<file path="src/rtl/multicycle_ctrl.sv">
// Multi-cycle FETCH/DECODE/EXECUTE/WRITEBACK sequencer for a single-ALU RV32I datapath (addi, add).
// Define MULTICYCLE_CTRL_BNE_EN to also decode bne; otherwise bne is illegal and eq is ignored.
module multicycle_ctrl #(
  parameter int                   DATA_WIDTH     = 32,
  parameter int                   ADDRESS_WIDTH  = 5,
  parameter int                   ALU_INST_WIDTH = 1,
  parameter int                   PC_WIDTH       = 32,
  parameter logic [PC_WIDTH-1:0]  RESET_PC       = '0
) (
  input  logic                      clk,
  input  logic                      rst_n,
  output logic [PC_WIDTH-1:0]       pc,
  input  logic                      instr_valid,
  output logic                      instr_ready,
  input  logic [31:0]               instr,
  output logic [ADDRESS_WIDTH-1:0]  rs1,
  output logic [ADDRESS_WIDTH-1:0]  rs2,
  output logic [ADDRESS_WIDTH-1:0]  rd,
  output logic [DATA_WIDTH-1:0]     ImmOp,
  output logic                      ALUsrc,
  output logic [ALU_INST_WIDTH-1:0] ALUctrl,
  output logic                      RegWrite,
  input  logic                      eq,
  output logic                      busy,
  output logic                      illegal
);

  typedef enum logic [1:0] {S_FETCH, S_DECODE, S_EXECUTE, S_WRITEBACK} state_e;
  typedef enum logic [1:0] {OP_NONE, OP_ADDI, OP_ADD, OP_BNE} op_e;

  localparam logic [6:0] OPC_OP_IMM = 7'b0010011;
  localparam logic [6:0] OPC_OP     = 7'b0110011;
  localparam logic [6:0] OPC_BRANCH = 7'b1100011;

  state_e                    state_q, state_d;
  op_e                       op_q, op_d;
  logic [PC_WIDTH-1:0]       pc_q, pc_d;
  logic [31:0]               ir_q, ir_d;
  logic [ADDRESS_WIDTH-1:0]  rs1_q, rs1_d, rs2_q, rs2_d, rd_q, rd_d;
  logic [DATA_WIDTH-1:0]     imm_q, imm_d;
  logic                      alusrc_q, alusrc_d;
  logic                      taken_q, taken_d;

  op_e                       dec_op;
  logic [DATA_WIDTH-1:0]     imm_i, imm_b;
  logic [PC_WIDTH-1:0]       pc_plus4;

  assign imm_i    = {{(DATA_WIDTH-12){ir_q[31]}}, ir_q[31:20]};
  assign imm_b    = {{(DATA_WIDTH-13){ir_q[31]}}, ir_q[31], ir_q[7], ir_q[30:25], ir_q[11:8], 1'b0};
  assign pc_plus4 = pc_q + PC_WIDTH'(4);

  // Instruction classification from the latched word; anything unmatched is illegal.
  always_comb begin
    dec_op = OP_NONE;
    if (ir_q[6:0] == OPC_OP_IMM && ir_q[14:12] == 3'b000)
      dec_op = OP_ADDI;
    else if (ir_q[6:0] == OPC_OP && ir_q[14:12] == 3'b000 && ir_q[31:25] == 7'b0000000)
      dec_op = OP_ADD;
`ifdef MULTICYCLE_CTRL_BNE_EN
    else if (ir_q[6:0] == OPC_BRANCH && ir_q[14:12] == 3'b001)
      dec_op = OP_BNE;
`endif
  end

  // NOTE: every signal assigned here gets a default first, so no path can infer a latch.
  always_comb begin
    state_d  = state_q;
    op_d     = op_q;
    pc_d     = pc_q;
    ir_d     = ir_q;
    rs1_d    = rs1_q;
    rs2_d    = rs2_q;
    rd_d     = rd_q;
    imm_d    = imm_q;
    alusrc_d = alusrc_q;
    taken_d  = taken_q;
    unique case (state_q)
      S_FETCH: begin
        if (instr_valid) begin
          ir_d    = instr;
          state_d = S_DECODE;
        end
      end
      S_DECODE: begin
        rs1_d    = ADDRESS_WIDTH'(ir_q[19:15]);
        rs2_d    = ADDRESS_WIDTH'(ir_q[24:20]);
        rd_d     = ADDRESS_WIDTH'(ir_q[11:7]);
        op_d     = dec_op;
        imm_d    = '0;
        alusrc_d = 1'b0;
        taken_d  = 1'b0;
        unique case (dec_op)
          OP_ADDI: begin
            imm_d    = imm_i;
            alusrc_d = 1'b1;
          end
          OP_BNE:  imm_d = imm_b;
          default: ;
        endcase
        if (dec_op == OP_NONE) begin
          pc_d    = pc_plus4;
          state_d = S_FETCH;
        end else begin
          state_d = S_EXECUTE;
        end
      end
      S_EXECUTE: begin
`ifdef MULTICYCLE_CTRL_BNE_EN
        taken_d = (op_q == OP_BNE) && !eq;
`endif
        state_d = S_WRITEBACK;
      end
      S_WRITEBACK: begin
`ifdef MULTICYCLE_CTRL_BNE_EN
        // The offset is sign-extended (or truncated) to the PC width before the add.
        pc_d = taken_q ? pc_q + PC_WIDTH'($signed(imm_q)) : pc_plus4;
`else
        pc_d = pc_plus4;
`endif
        state_d = S_FETCH;
      end
      default: state_d = S_FETCH;
    endcase
  end

  // NOTE: sequential state uses non-blocking assignments so all flops update together at the edge.
  always_ff @(posedge clk or negedge rst_n) begin
    if (!rst_n) begin
      state_q  <= S_FETCH;
      op_q     <= OP_NONE;
      pc_q     <= RESET_PC;
      ir_q     <= '0;
      rs1_q    <= '0;
      rs2_q    <= '0;
      rd_q     <= '0;
      imm_q    <= '0;
      alusrc_q <= 1'b0;
      taken_q  <= 1'b0;
    end else begin
      state_q  <= state_d;
      op_q     <= op_d;
      pc_q     <= pc_d;
      ir_q     <= ir_d;
      rs1_q    <= rs1_d;
      rs2_q    <= rs2_d;
      rd_q     <= rd_d;
      imm_q    <= imm_d;
      alusrc_q <= alusrc_d;
      taken_q  <= taken_d;
    end
  end

`ifndef MULTICYCLE_CTRL_BNE_EN
  logic unused_eq;
  assign unused_eq = eq;
`endif

  assign pc          = pc_q;
  assign instr_ready = (state_q == S_FETCH);
  assign busy        = (state_q != S_FETCH);
  assign illegal     = (state_q == S_DECODE) && (dec_op == OP_NONE);
  assign RegWrite    = (state_q == S_WRITEBACK) && (op_q == OP_ADDI || op_q == OP_ADD) && (rd_q != '0);
  assign rs1         = rs1_q;
  assign rs2         = rs2_q;
  assign rd          = rd_q;
  assign ImmOp       = imm_q;
  assign ALUsrc      = alusrc_q;
  assign ALUctrl     = '0;

endmodule

</file>
<file path="config.mk">
export PLATFORM = ihp-sg13g2
export DESIGN_NAME = multicycle_ctrl
export DESIGN_NICKNAME = d
export VERILOG_FILES = /design/src/rtl/multicycle_ctrl.sv
export SDC_FILE = /design/constraint.sdc
export NUM_CORES = 1
export LEC_CHECK = 0
export ABC_CLOCK_PERIOD_IN_PS = 1400
export BUFFER_PORTS_ARGS = -buffer_cell sg13g2_buf_2
export CORE_ASPECT_RATIO = 0.9
export CORE_UTILIZATION = 32
export DETAILED_ROUTE_END_ITERATION = 10
export MAX_ROUTING_LAYER = Metal4
export PLACE_DENSITY = 0.65
export SLEW_MARGIN = 20
export SYNTH_ARGS = -nofsm -noshare
export SYNTH_HDL_FRONTEND = slang
export SYNTH_SLANG_ARGS = --single-unit
</file>
<file path="constraint.sdc">
create_clock -name clk -period 1.4 [get_ports clk]
set_input_delay 0.07 -clock clk [delete_from_list [all_inputs] [get_ports clk]]
set_output_delay 0.07 -clock clk [all_outputs]
set_load 0.03 [all_outputs]
</file>
==> run summary, run 1 <==
run status: complete, but fails checks
violated checks: max-fanout violations
DRT Pass-1 Iters: 4
Logic pwr share: 11.6%
CTS Buf Count: 17
placeable core area: 22,360 sq um
count of endpoints failing hold in the final timing report: 0
Pwr per Cell Area: 733.3 nW/um^2
clock latency at the later pin of the worst-skew pair: 310 ps
number of port buffers: 116
endpoint arrival time on the critical path: 1550 ps
number of antenna cells inserted: 0
antenna viol nets, final: 0
overflow left after global routing: 0
pins over their fanout limit: 1
slew of the pin with the lowest slew margin: 237.4 ps
setup total negative slack: 0 ps
first-pass GRT wire length: 23,490 um
setup repair after global routing missed its margin: true
routed length per placed instance: 27.27 um
clock tree skew after final layout: 17.88 ps
Clk pin slew, worst setup/hold paths: 30 ps
Setup violations, final: 0
number of max-cap violations: 0
net switching share of the total power: 18.59%
clock tree from TritonCTS: done
length of routed Metal4 wiring: 97 um
Clk network pwr share: 33.5%
largest net degree at the start of global routing: 17
maximum frequency from static timing analysis: 0.7333 GHz
die outline area: 35,080 sq um
maximum net fanout on the critical path: 3
# DRC: 0
Metal3 routed WL: 6413 um
nature of the critical path endpoint: flip-flop
H-tree depth reported by CTS: 4
Yosys reg bits: 93
maximum vdd ir drop: 0.007080 V
class of the most critical setup path: reg2reg
Clock Tree Buf Depth: 2
share of final-layout standard cells stronger than drive strength 1: 28.97%
cell row count: 37
antenna violations before repair: 0
startpoint type of the worst setup path: flip-flop
final weighted congestion of routability-driven global placement: 0.6375
clk root buf: sg13g2_buf_8
starting density of the core: 33.19%
total standard cell area after synthesis: 7419 sq um
Hold Crit Class: in2async
detail-routed via count per cell: 5.494
required time of the critical path: 1580 ps
Leak: 840.9 nW
Post-Layout Inst Area: 10,230 sq um
post-synthesis cell count: 363
net switching power: 0.001394 W
sequential fraction of the synthesis area: 61.41%
DP Wirelength: 11,800 um
number of distinct library cell variants in the gate-level netlist after synthesis: 25
width of the die: 195.5 um
layout overhead on the synthesized area: 37.88%
total wire length after detailed routing: 15,620 um
count of pins on the block boundary: 121
post-detailed-placement cell area: 8671 sq um
number of global-route vias before repair: 3,361
Metal2 Routed Length: 9111 um
Die Y-Extent: 179.5 um
Global Route Usage Sum: 8.416%
library cell with the largest summed area after synthesis: sg13g2_dfrbpq_1
clk sink count: 93
fin. max-slew vios: 0
ys flop type: sg13g2_dfrbpq_1
Via Count: 3,148
fraction of post-synthesis cell area in the top cell type by area: 61.41%
tapcell count: 0
Avg Cell Area, Syn: 20.44 sq um
post-layout minimum cycle time: 1364 ps
final worst path period share: 97.41%
ranking of synthesized cells by area: sg13g2_dfrbpq_1, sg13g2_mux2_1, sg13g2_xor2_1
Yosys warning count: 1
# nets final: 608
sequential fraction of design power: 54.9%
First DRT Iteration DRCs: 118
max_slew headroom: 90.53%
cell-internal power: 0.006106 W
Filler Cells Inserted: 1,280
## layer usage
layer / vias to the layer above / GRT usage (%) / share of wire (%)
Metal1: 1699 / - / -
Metal2: 1426 / 16.00 / 58
Metal3: 23 / 8.986 / 41
Metal4: 0 / 0.06530 / 0.62
Metal5: - / - / 0
## area by class of cell
cell class	count	area, sq um	area share [%]
multi-input cells	204	2477	24.21
flip-flops and latches	93	4563	44.61
inverters	25	136.1	1.330
clock buffers	17	749.3	7.325
tie cells	3	21.77	0.2128
clock inverters	3	16.33	0.1596
repair buffers	228	2266	22.15
## power by group through the flow
stage	Sequential [W]	Combinational [W]	Clock, W
final	0.00412	0.000873	0.00251
after detailed placement	0.00414	0.000794	0
after global placement	0.00413	0.000785	0
after global routing	0.00415	0.000951	0.00267
after floorplan	0.00428	0.000282	0
after CTS	0.00412	0.000857	0.00256
## placed cells by master (no fill, tap or decap), drive strengths merged, types with 5 or more instances in the layout
cell type,instances
and3,5
dlygate4sd3,33
dfrbpq,93
nand4,13
buf,212
nor4,6
mux2,42
inv,28
a21oi,32
o21ai,19
nand3,13
xor2,28
nand2,28
## state kept, by name, indices dropped and copies added (netlist names)
name     flops
pc          30
ir_q        32
state_q      2
op_q         1
ALUsrc       1
ImmOp       12
rs1          5
rs2          5
rd           5
## final timing paths
path / startpoint / slack [ps] / endpoint / depth (start not counted)
hold reg to reg: pc[31] / 270 / pc[31] / 1
min in group clk: pc[31] / 270 / pc[31] / 1
setup / recovery: ir_q[29] / 40 / ir_q[29] / 16
setup reg to reg: ir_q[29] / 40 / ir_q[29] / 16
hold / removal: rst_n / 30 / ImmOp[11] / 1
max in group asynchronous: rst_n / 910 / ir_q[9] / 3
## cell families after synthesis
kind of cell / after synthesis / synth area share [%]
other: 1 / 0.09782
buffers and inverters: 65 / 5.796
XOR/XNOR: 31 / 6.065
AO/OA/AOI/OAI: 52 / 6.407
multiplexers: 42 / 10.27
AND/OR/NAND/NOR: 79 / 9.954
flip-flops: 93 / 61.41
## synthesized netlist by cell type, types with 3 or more instances
master / n
sg13g2_a21oi_1: 32
sg13g2_and3_1: 5
sg13g2_buf_1: 38
sg13g2_dfrbpq_1: 93
sg13g2_inv_1: 25
sg13g2_mux2_1: 42
sg13g2_nand2_1: 28
sg13g2_nand2b_1: 3
sg13g2_nand3_1: 13
sg13g2_nand4_1: 13
sg13g2_nor2_1: 4
sg13g2_nor4_1: 5
sg13g2_o21ai_1: 19
sg13g2_xnor2_1: 3
sg13g2_xor2_1: 28
## worst max-delay path, stage by stage, from the launching register on
cell and delay, ps:
sg13g2_dfrbpq_2 200, sg13g2_buf_1 70, sg13g2_buf_1 60, sg13g2_buf_1 60, sg13g2_buf_1 60, sg13g2_buf_1 60, sg13g2_buf_1 60, sg13g2_buf_1 60
sg13g2_buf_1 60, sg13g2_buf_1 60, sg13g2_buf_1 70, sg13g2_buf_1 60, sg13g2_buf_1 60, sg13g2_buf_1 60, sg13g2_buf_1 70, sg13g2_buf_1 70
sg13g2_mux2_1 100
## timing repair
action	in CTS	in global routing
hold endpoints to repair	33	0
cloned	0	0
setup endpoints to repair	1	31
hold buffers	33	0
pin swaps	1	5
setup buffers	9	17
resized for setup	1	16
## per-stage QoR
step / utilization [%] / hold WS, ps / total power (W) / instances / setup WS, ps
after floorplan: - / 167.0 / 0.004561 / 365 / 114.2
after global placement: 38.79 / 261.1 / 0.004912 / 495 / 89.86
after detailed placement: 38.79 / 262.6 / 0.004939 / 495 / 81.29
after CTS: 44.96 / 25.66 / 0.007529 / 557 / 42.01
after global routing: 45.76 / 19.97 / 0.007764 / 573 / -43.03
final: 45.76 / 27.00 / 0.007501 / 573 / 36.27
No activity file was read; power rests on OpenSTA's default activity.
==> run 2, diff against run 1 <==
RECOVER_POWER = 25   (was unset)
==> run summary, run 2 (synthesis results as in run 1) <==
clk root buf: sg13g2_buf_8
# nets final: 608 (unchanged)
max_slew headroom: 90.49% (about the same)
width of the die: 195.5 um (unchanged)
Die Y-Extent: 179.5 um (unchanged)
starting density of the core: 33.19% (unchanged)
tapcell count: 0 (unchanged)
Leak: 840.8 nW (about the same)
count of endpoints failing hold in the final timing report: 0 (unchanged)
DP Wirelength: 11,800 um (unchanged)
commonest non-fill, non-tap cell in the layout: sg13g2_buf_2
clock tree skew after final layout: 17.30 ps (-0.5740 ps)
largest net degree at the start of global routing: 17 (unchanged)
number of global-route vias before repair: 3,361 (unchanged)
final weighted congestion of routability-driven global placement: 0.6375 (unchanged)
First DRT Iteration DRCs: 127 (+7.6%)
number of max-cap violations: 0 (unchanged)
Clk pin slew, worst setup/hold paths: 30 ps (about the same)
Pwr per Cell Area: 733.5 nW/um^2 (about the same)
commonest non-fill, non-tap cells in the layout: sg13g2_buf_2, sg13g2_dfrbpq_1, sg13g2_buf_1
Setup violations, final: 0 (unchanged)
detail-routed via count per cell: 5.527 (+0.60%)
Clock Tree Buf Depth: 2 (unchanged)
antenna violations before repair: 0 (unchanged)
maximum frequency from static timing analysis: 0.7326 GHz (about the same)
pins over their fanout limit: 1 (unchanged)
CTS Buf Count: 17 (unchanged)
routed length per placed instance: 27.20 um (-0.22%)
final worst path period share: 97.50% (about the same)
Hold Crit Class: in2async
maximum vdd ir drop: 0.007088 V (+0.10%)
run status: complete, but fails checks
clock tree from TritonCTS: done
Metal2 Use GR: 16.00% (unchanged)
number of port buffers: 116 (unchanged)
maximum net fanout on the critical path: 3 (unchanged)
DRT Pass-1 Iters: 4 (unchanged)
share of final-layout standard cells stronger than drive strength 1: 28.10% (-0.87 points)
die outline area: 35,080 sq um (unchanged)
Global Route Usage Sum: 8.416% (unchanged)
layout overhead on the synthesized area: 37.69%
count of pins on the block boundary: 121 (unchanged)
startpoint type of the worst setup path: flip-flop
Metal4 Track Usage GR: 0.06530% (unchanged)
# DRC: 0 (unchanged)
overflow left after global routing: 0 (unchanged)
class of the most critical setup path: reg2reg
total wire length after detailed routing: 15,590 um (-0.22%)
cell row count: 37 (unchanged)
H-tree depth reported by CTS: 4 (unchanged)
fin. max-slew vios: 0 (unchanged)
total power of the final layout: 0.007493 W (-0.11%)
share of the core filled with cells: 45.69% (-0.065 points)
required time of the critical path: 1580 ps (about the same)
Via Count: 3,167 (+0.60%)
antenna viol nets, final: 0 (unchanged)
first-pass GRT wire length: 23,490 um (unchanged)
placeable core area: 22,360 sq um (unchanged)
number of antenna cells inserted: 0 (unchanged)
nature of the critical path endpoint: flip-flop
global routing Metal3 resource utilization: 8.986% (unchanged)
endpoint arrival time on the critical path: 1550 ps (about the same)
setup total negative slack: 0 ps (unchanged)
setup repair after global routing missed its margin: true
slew of the pin with the lowest slew margin: 238.4 ps (+1.023 ps)
Biggest register: ir_q
clock latency at the later pin of the worst-skew pair: 310 ps (about the same)
post-layout minimum cycle time: 1365 ps (+1.252 ps)
Crit. Startpoint: ir_q[29]
reg-to-reg startpoint: ir_q[29]
Filler Cells Inserted: 1,283 (+0.23%)
flip-flop count of the largest register after layout: 32 (unchanged)
busiest metal layer after global routing: Metal2
violated checks: max-fanout violations
clk sink count: 93 (unchanged)
-- run 2: changes by cell type in the layout (fill, tap and decap cells not counted) --
cell          delta
sg13g2_buf_1     +5
sg13g2_buf_2     -4
sg13g2_buf_4     -1
-- run 2: timing repair --
| action | 4_1_cts | 5_1_grt |
|---|---|---|
| pin swaps | 1 | 5 |
| endpoints found under the setup margin | 1 | 31 |
| hold buffers | 33 | 0 |
| setup buffers | 9 | 17 |
| resized for setup | 1 | 16 |
| hold endpoints to repair | 33 | 0 |
-- run 2: through the flow --
step	worst slack, ps	area, sq um	hold slack, ps	cells
floorplan	114.2	7434	167.0	365
global placement	89.86	8671	261.1	495
global route	-43.03	10220	131.9	573
detailed placement	81.29	8671	262.6	495
CTS	42.01	10050	25.66	557
finish	35.02	10220	100.7	573
-- run 2: routing by layer --
layer	part of all wire [%]	vias up	wire length, um
Metal5	0	-	0
Metal4	0.66	0	103
Metal2	58	1441	9092
Metal1	-	1701	-
Metal3	41	25	6392
-- run 2: layout make-up --
class,count,area [sq um],area share [%]
clock buffer,17,749.3,7.336
multi-input combinational,204,2477,24.25
tie,3,21.77,0.2131
sequential,93,4563,44.67
clock inverter,3,16.33,0.1599
timing repair buffer,228,2252,22.04
inverter,25,136.1,1.332
-- run 2: path summary, 6_finish.rpt --
check | end | slack, ps | cells past startpoint
max | ir_q[29] | 40 | 16
min reg2reg | pc[31] | 270 | 1
min | ImmOp[11] | 100 | 1
max in group asynchronous | ir_q[21] | 740 | 3
max reg2reg | ir_q[29] | 40 | 16
min in group clk | pc[31] | 270 | 1
-- run 2: report_power, final --
group	switching (W)	internal (W)
clock network	0.000788	0.00172
logic	0.000464	0.000407
registers	0.000137	0.00398
total	0.00139	0.00610
-- run 2: critical path, stage by stage, from the launching register on --
cell and delay [ps]:
sg13g2_dfrbpq_2 200, sg13g2_buf_1 70, sg13g2_buf_1 60, sg13g2_buf_1 60
sg13g2_buf_1 60, sg13g2_buf_1 60, sg13g2_buf_1 60, sg13g2_buf_1 60
sg13g2_buf_1 60, sg13g2_buf_1 60, sg13g2_buf_1 70, sg13g2_buf_1 60
sg13g2_buf_1 60, sg13g2_buf_1 60, sg13g2_buf_1 60, sg13g2_buf_1 70
sg13g2_mux2_1 100
==> run 3, diff against run 2 <==
SETUP_SLACK_MARGIN = 0.2   (was unset)
==> run summary, run 3 (synthesis results as in run 1) <==
count of pins on the block boundary: 121 (unchanged)
first-pass GRT wire length: 23,760 um (+1.2%)
largest net degree at the start of global routing: 17 (unchanged)
die outline area: 35,080 sq um (unchanged)
Metal3 routed WL: 6542 um (+2.3%)
share of final-layout standard cells stronger than drive strength 1: 33.33% (+5.2 points)
startpoint type of the worst setup path: flip-flop
Hold Crit Class: reg2reg
cell count after placement: 501 (+1.2%)
pins over their fanout limit: 1 (unchanged)
fin. max-slew vios: 0 (unchanged)
worst slack at placement: 34.07 ps (-47.22 ps)
tapcell count: 0 (unchanged)
Via Count: 3,362 (+6.2%)
CTS Buf Count: 17 (unchanged)
cell row count: 37 (unchanged)
Metal2 Routed Length: 9700 um (+6.7%)
Clk pin slew, worst setup/hold paths: 30 ps (about the same)
Pwr per Cell Area: 700.2 nW/um^2 (-4.5%)
minimum setup slack in the final design: -4.570 ps (-39.59 ps)
maximum vdd ir drop: 0.007157 V (+0.98%)
max_slew headroom: 90.71% (+0.22 points)
total wire length after detailed routing: 16,670 um (+7.0%)
overflow left after global routing: 0 (unchanged)
post-layout minimum cycle time: 1405 ps (+39.59 ps)
setup repair after global routing missed its margin: true
final weighted congestion of routability-driven global placement: 0.6672 (+4.7%)
# nets final: 629 (+3.5%)
antenna violations before repair: 0 (unchanged)
placeable core area: 22,360 sq um (unchanged)
First DRT Iteration DRCs: 142 (+12%)
Leak: 799.5 nW (-4.9%)
antenna viol nets, final: 0 (unchanged)
violated checks: max-fanout violations, negative setup slack
maximum net fanout on the critical path: 2 (-1)
detail-routed via count per cell: 5.548 (+0.38%)
length of routed Metal4 wiring: 431 um (+320%)
Clock Tree Buf Depth: 2 (unchanged)
required time of the critical path: 1580 ps (about the same)
Biggest register: ir_q
cell depth of the worst hold path: 1
flip-flop count of the largest register after layout: 32 (unchanged)
maximum frequency from static timing analysis: 0.7120 GHz (-2.8%)
H-tree depth reported by CTS: 4 (unchanged)
Global Route Usage Sum: 8.435% (+0.020 points)
clock tree from TritonCTS: done
clk sink count: 93 (unchanged)
# DRC: 0 (unchanged)
DP Wirelength: 11,890 um (+0.74%)
final worst path period share: 100.3% (+2.8 points)
DRT Pass-1 Iters: 4 (unchanged)
count of endpoints failing hold in the final timing report: 0 (unchanged)
number of global-route vias before repair: 3,471 (+3.3%)
width of the die: 195.5 um (unchanged)
number of antenna cells inserted: 0 (unchanged)
number of port buffers: 116 (unchanged)
commonest non-fill, non-tap cells in the layout: sg13g2_buf_1, sg13g2_buf_2, sg13g2_dfrbpq_1
nature of the critical path endpoint: flip-flop
logic depth of the worst register-to-register path: 13 (-3)
layout overhead on the synthesized area: 49.08%
clock tree skew after final layout: 4.086 ps (-13.22 ps)
slew of the pin with the lowest slew margin: 233.0 ps (-5.397 ps)
Setup violations, final: 1 (+1)
Final Non-Filler Cells: 606 (+5.8%)
clk root buf: sg13g2_buf_8
run status: complete, but fails checks
starting density of the core: 33.19% (unchanged)
number of max-cap violations: 0 (unchanged)
endpoint arrival time on the critical path: 1580 ps (+30 ps)
Die Y-Extent: 179.5 um (unchanged)
routed length per placed instance: 27.51 um (+1.1%)
class of the most critical setup path: reg2reg
commonest non-fill, non-tap cell in the layout: sg13g2_buf_1
clock latency at the later pin of the worst-skew pair: 300 ps (about the same)
run 3: through the flow:
stage	TNS, ps	hold slack (ps)	utilization [%]	area [sq um]	power, W
floorplan	0	167.0	-	7457	0.004572
global placement	0	261.8	39.23	8771	0.004903
detailed placement	0	262.7	39.23	8771	0.004924
CTS	0	273.8	47.21	10550	0.007692
global route	-139.1	289.9	49.48	11060	0.008010
finish	-4.570	280.5	49.48	11060	0.007745
run 3: power by group:
part | internal, W | switching (W)
combinational | 0.000481 | 0.000514
clock | 0.00181 | 0.000813
sequential | 0.00399 | 0.000130
run 3: cell type report:
class                   count  area, sq um
clock inverters             3        16.33
inverters                  25        143.3
repair buffers            249         2778
clock buffers              29        836.4
multi-input cells         204         2680
flip-flops and latches     93         4585
fillers                  1262        11290
tie cells                   3        21.77
run 3: worst paths after layout:
kind	end	slack, ps	startpoint
max reg2reg	op_q[1]	-5	ir_q[31]
max in group asynchronous	pc[21]	400	rst_n
min	pc[16]	280	pc[16]
max	op_q[1]	-5	ir_q[31]
min reg2reg	pc[16]	280	pc[16]
min in group asynchronous	pc[9]	440	rst_n
run 3: critical path: stages (launching register included):
cell	delay [ps]
sg13g2_dfrbpq_2	180
sg13g2_nor4_2	160
sg13g2_nand4_1	160
sg13g2_buf_1	100
sg13g2_buf_1	70
sg13g2_buf_2	80
sg13g2_buf_2	70
sg13g2_buf_1	70
sg13g2_buf_1	60
sg13g2_buf_1	60
sg13g2_buf_1	60
sg13g2_buf_1	70
sg13g2_nor3_2	60
sg13g2_a21o_1	80
run 3: routing by layer:
layer | share of wire [%] | track usage [%]
Metal2 | 58 | 15.95
Metal3 | 39 | 9.035
Metal4 | 2.6 | 0.1175
Metal5 | 0 | -
run 3: what timing repair did:
action	in CTS	in global routing
pin swaps	15	28
hold buffers	34	0
setup buffers	25	14
gates resized for setup	30	73
endpoints found under the setup margin	42	72
hold endpoints to repair	37	0
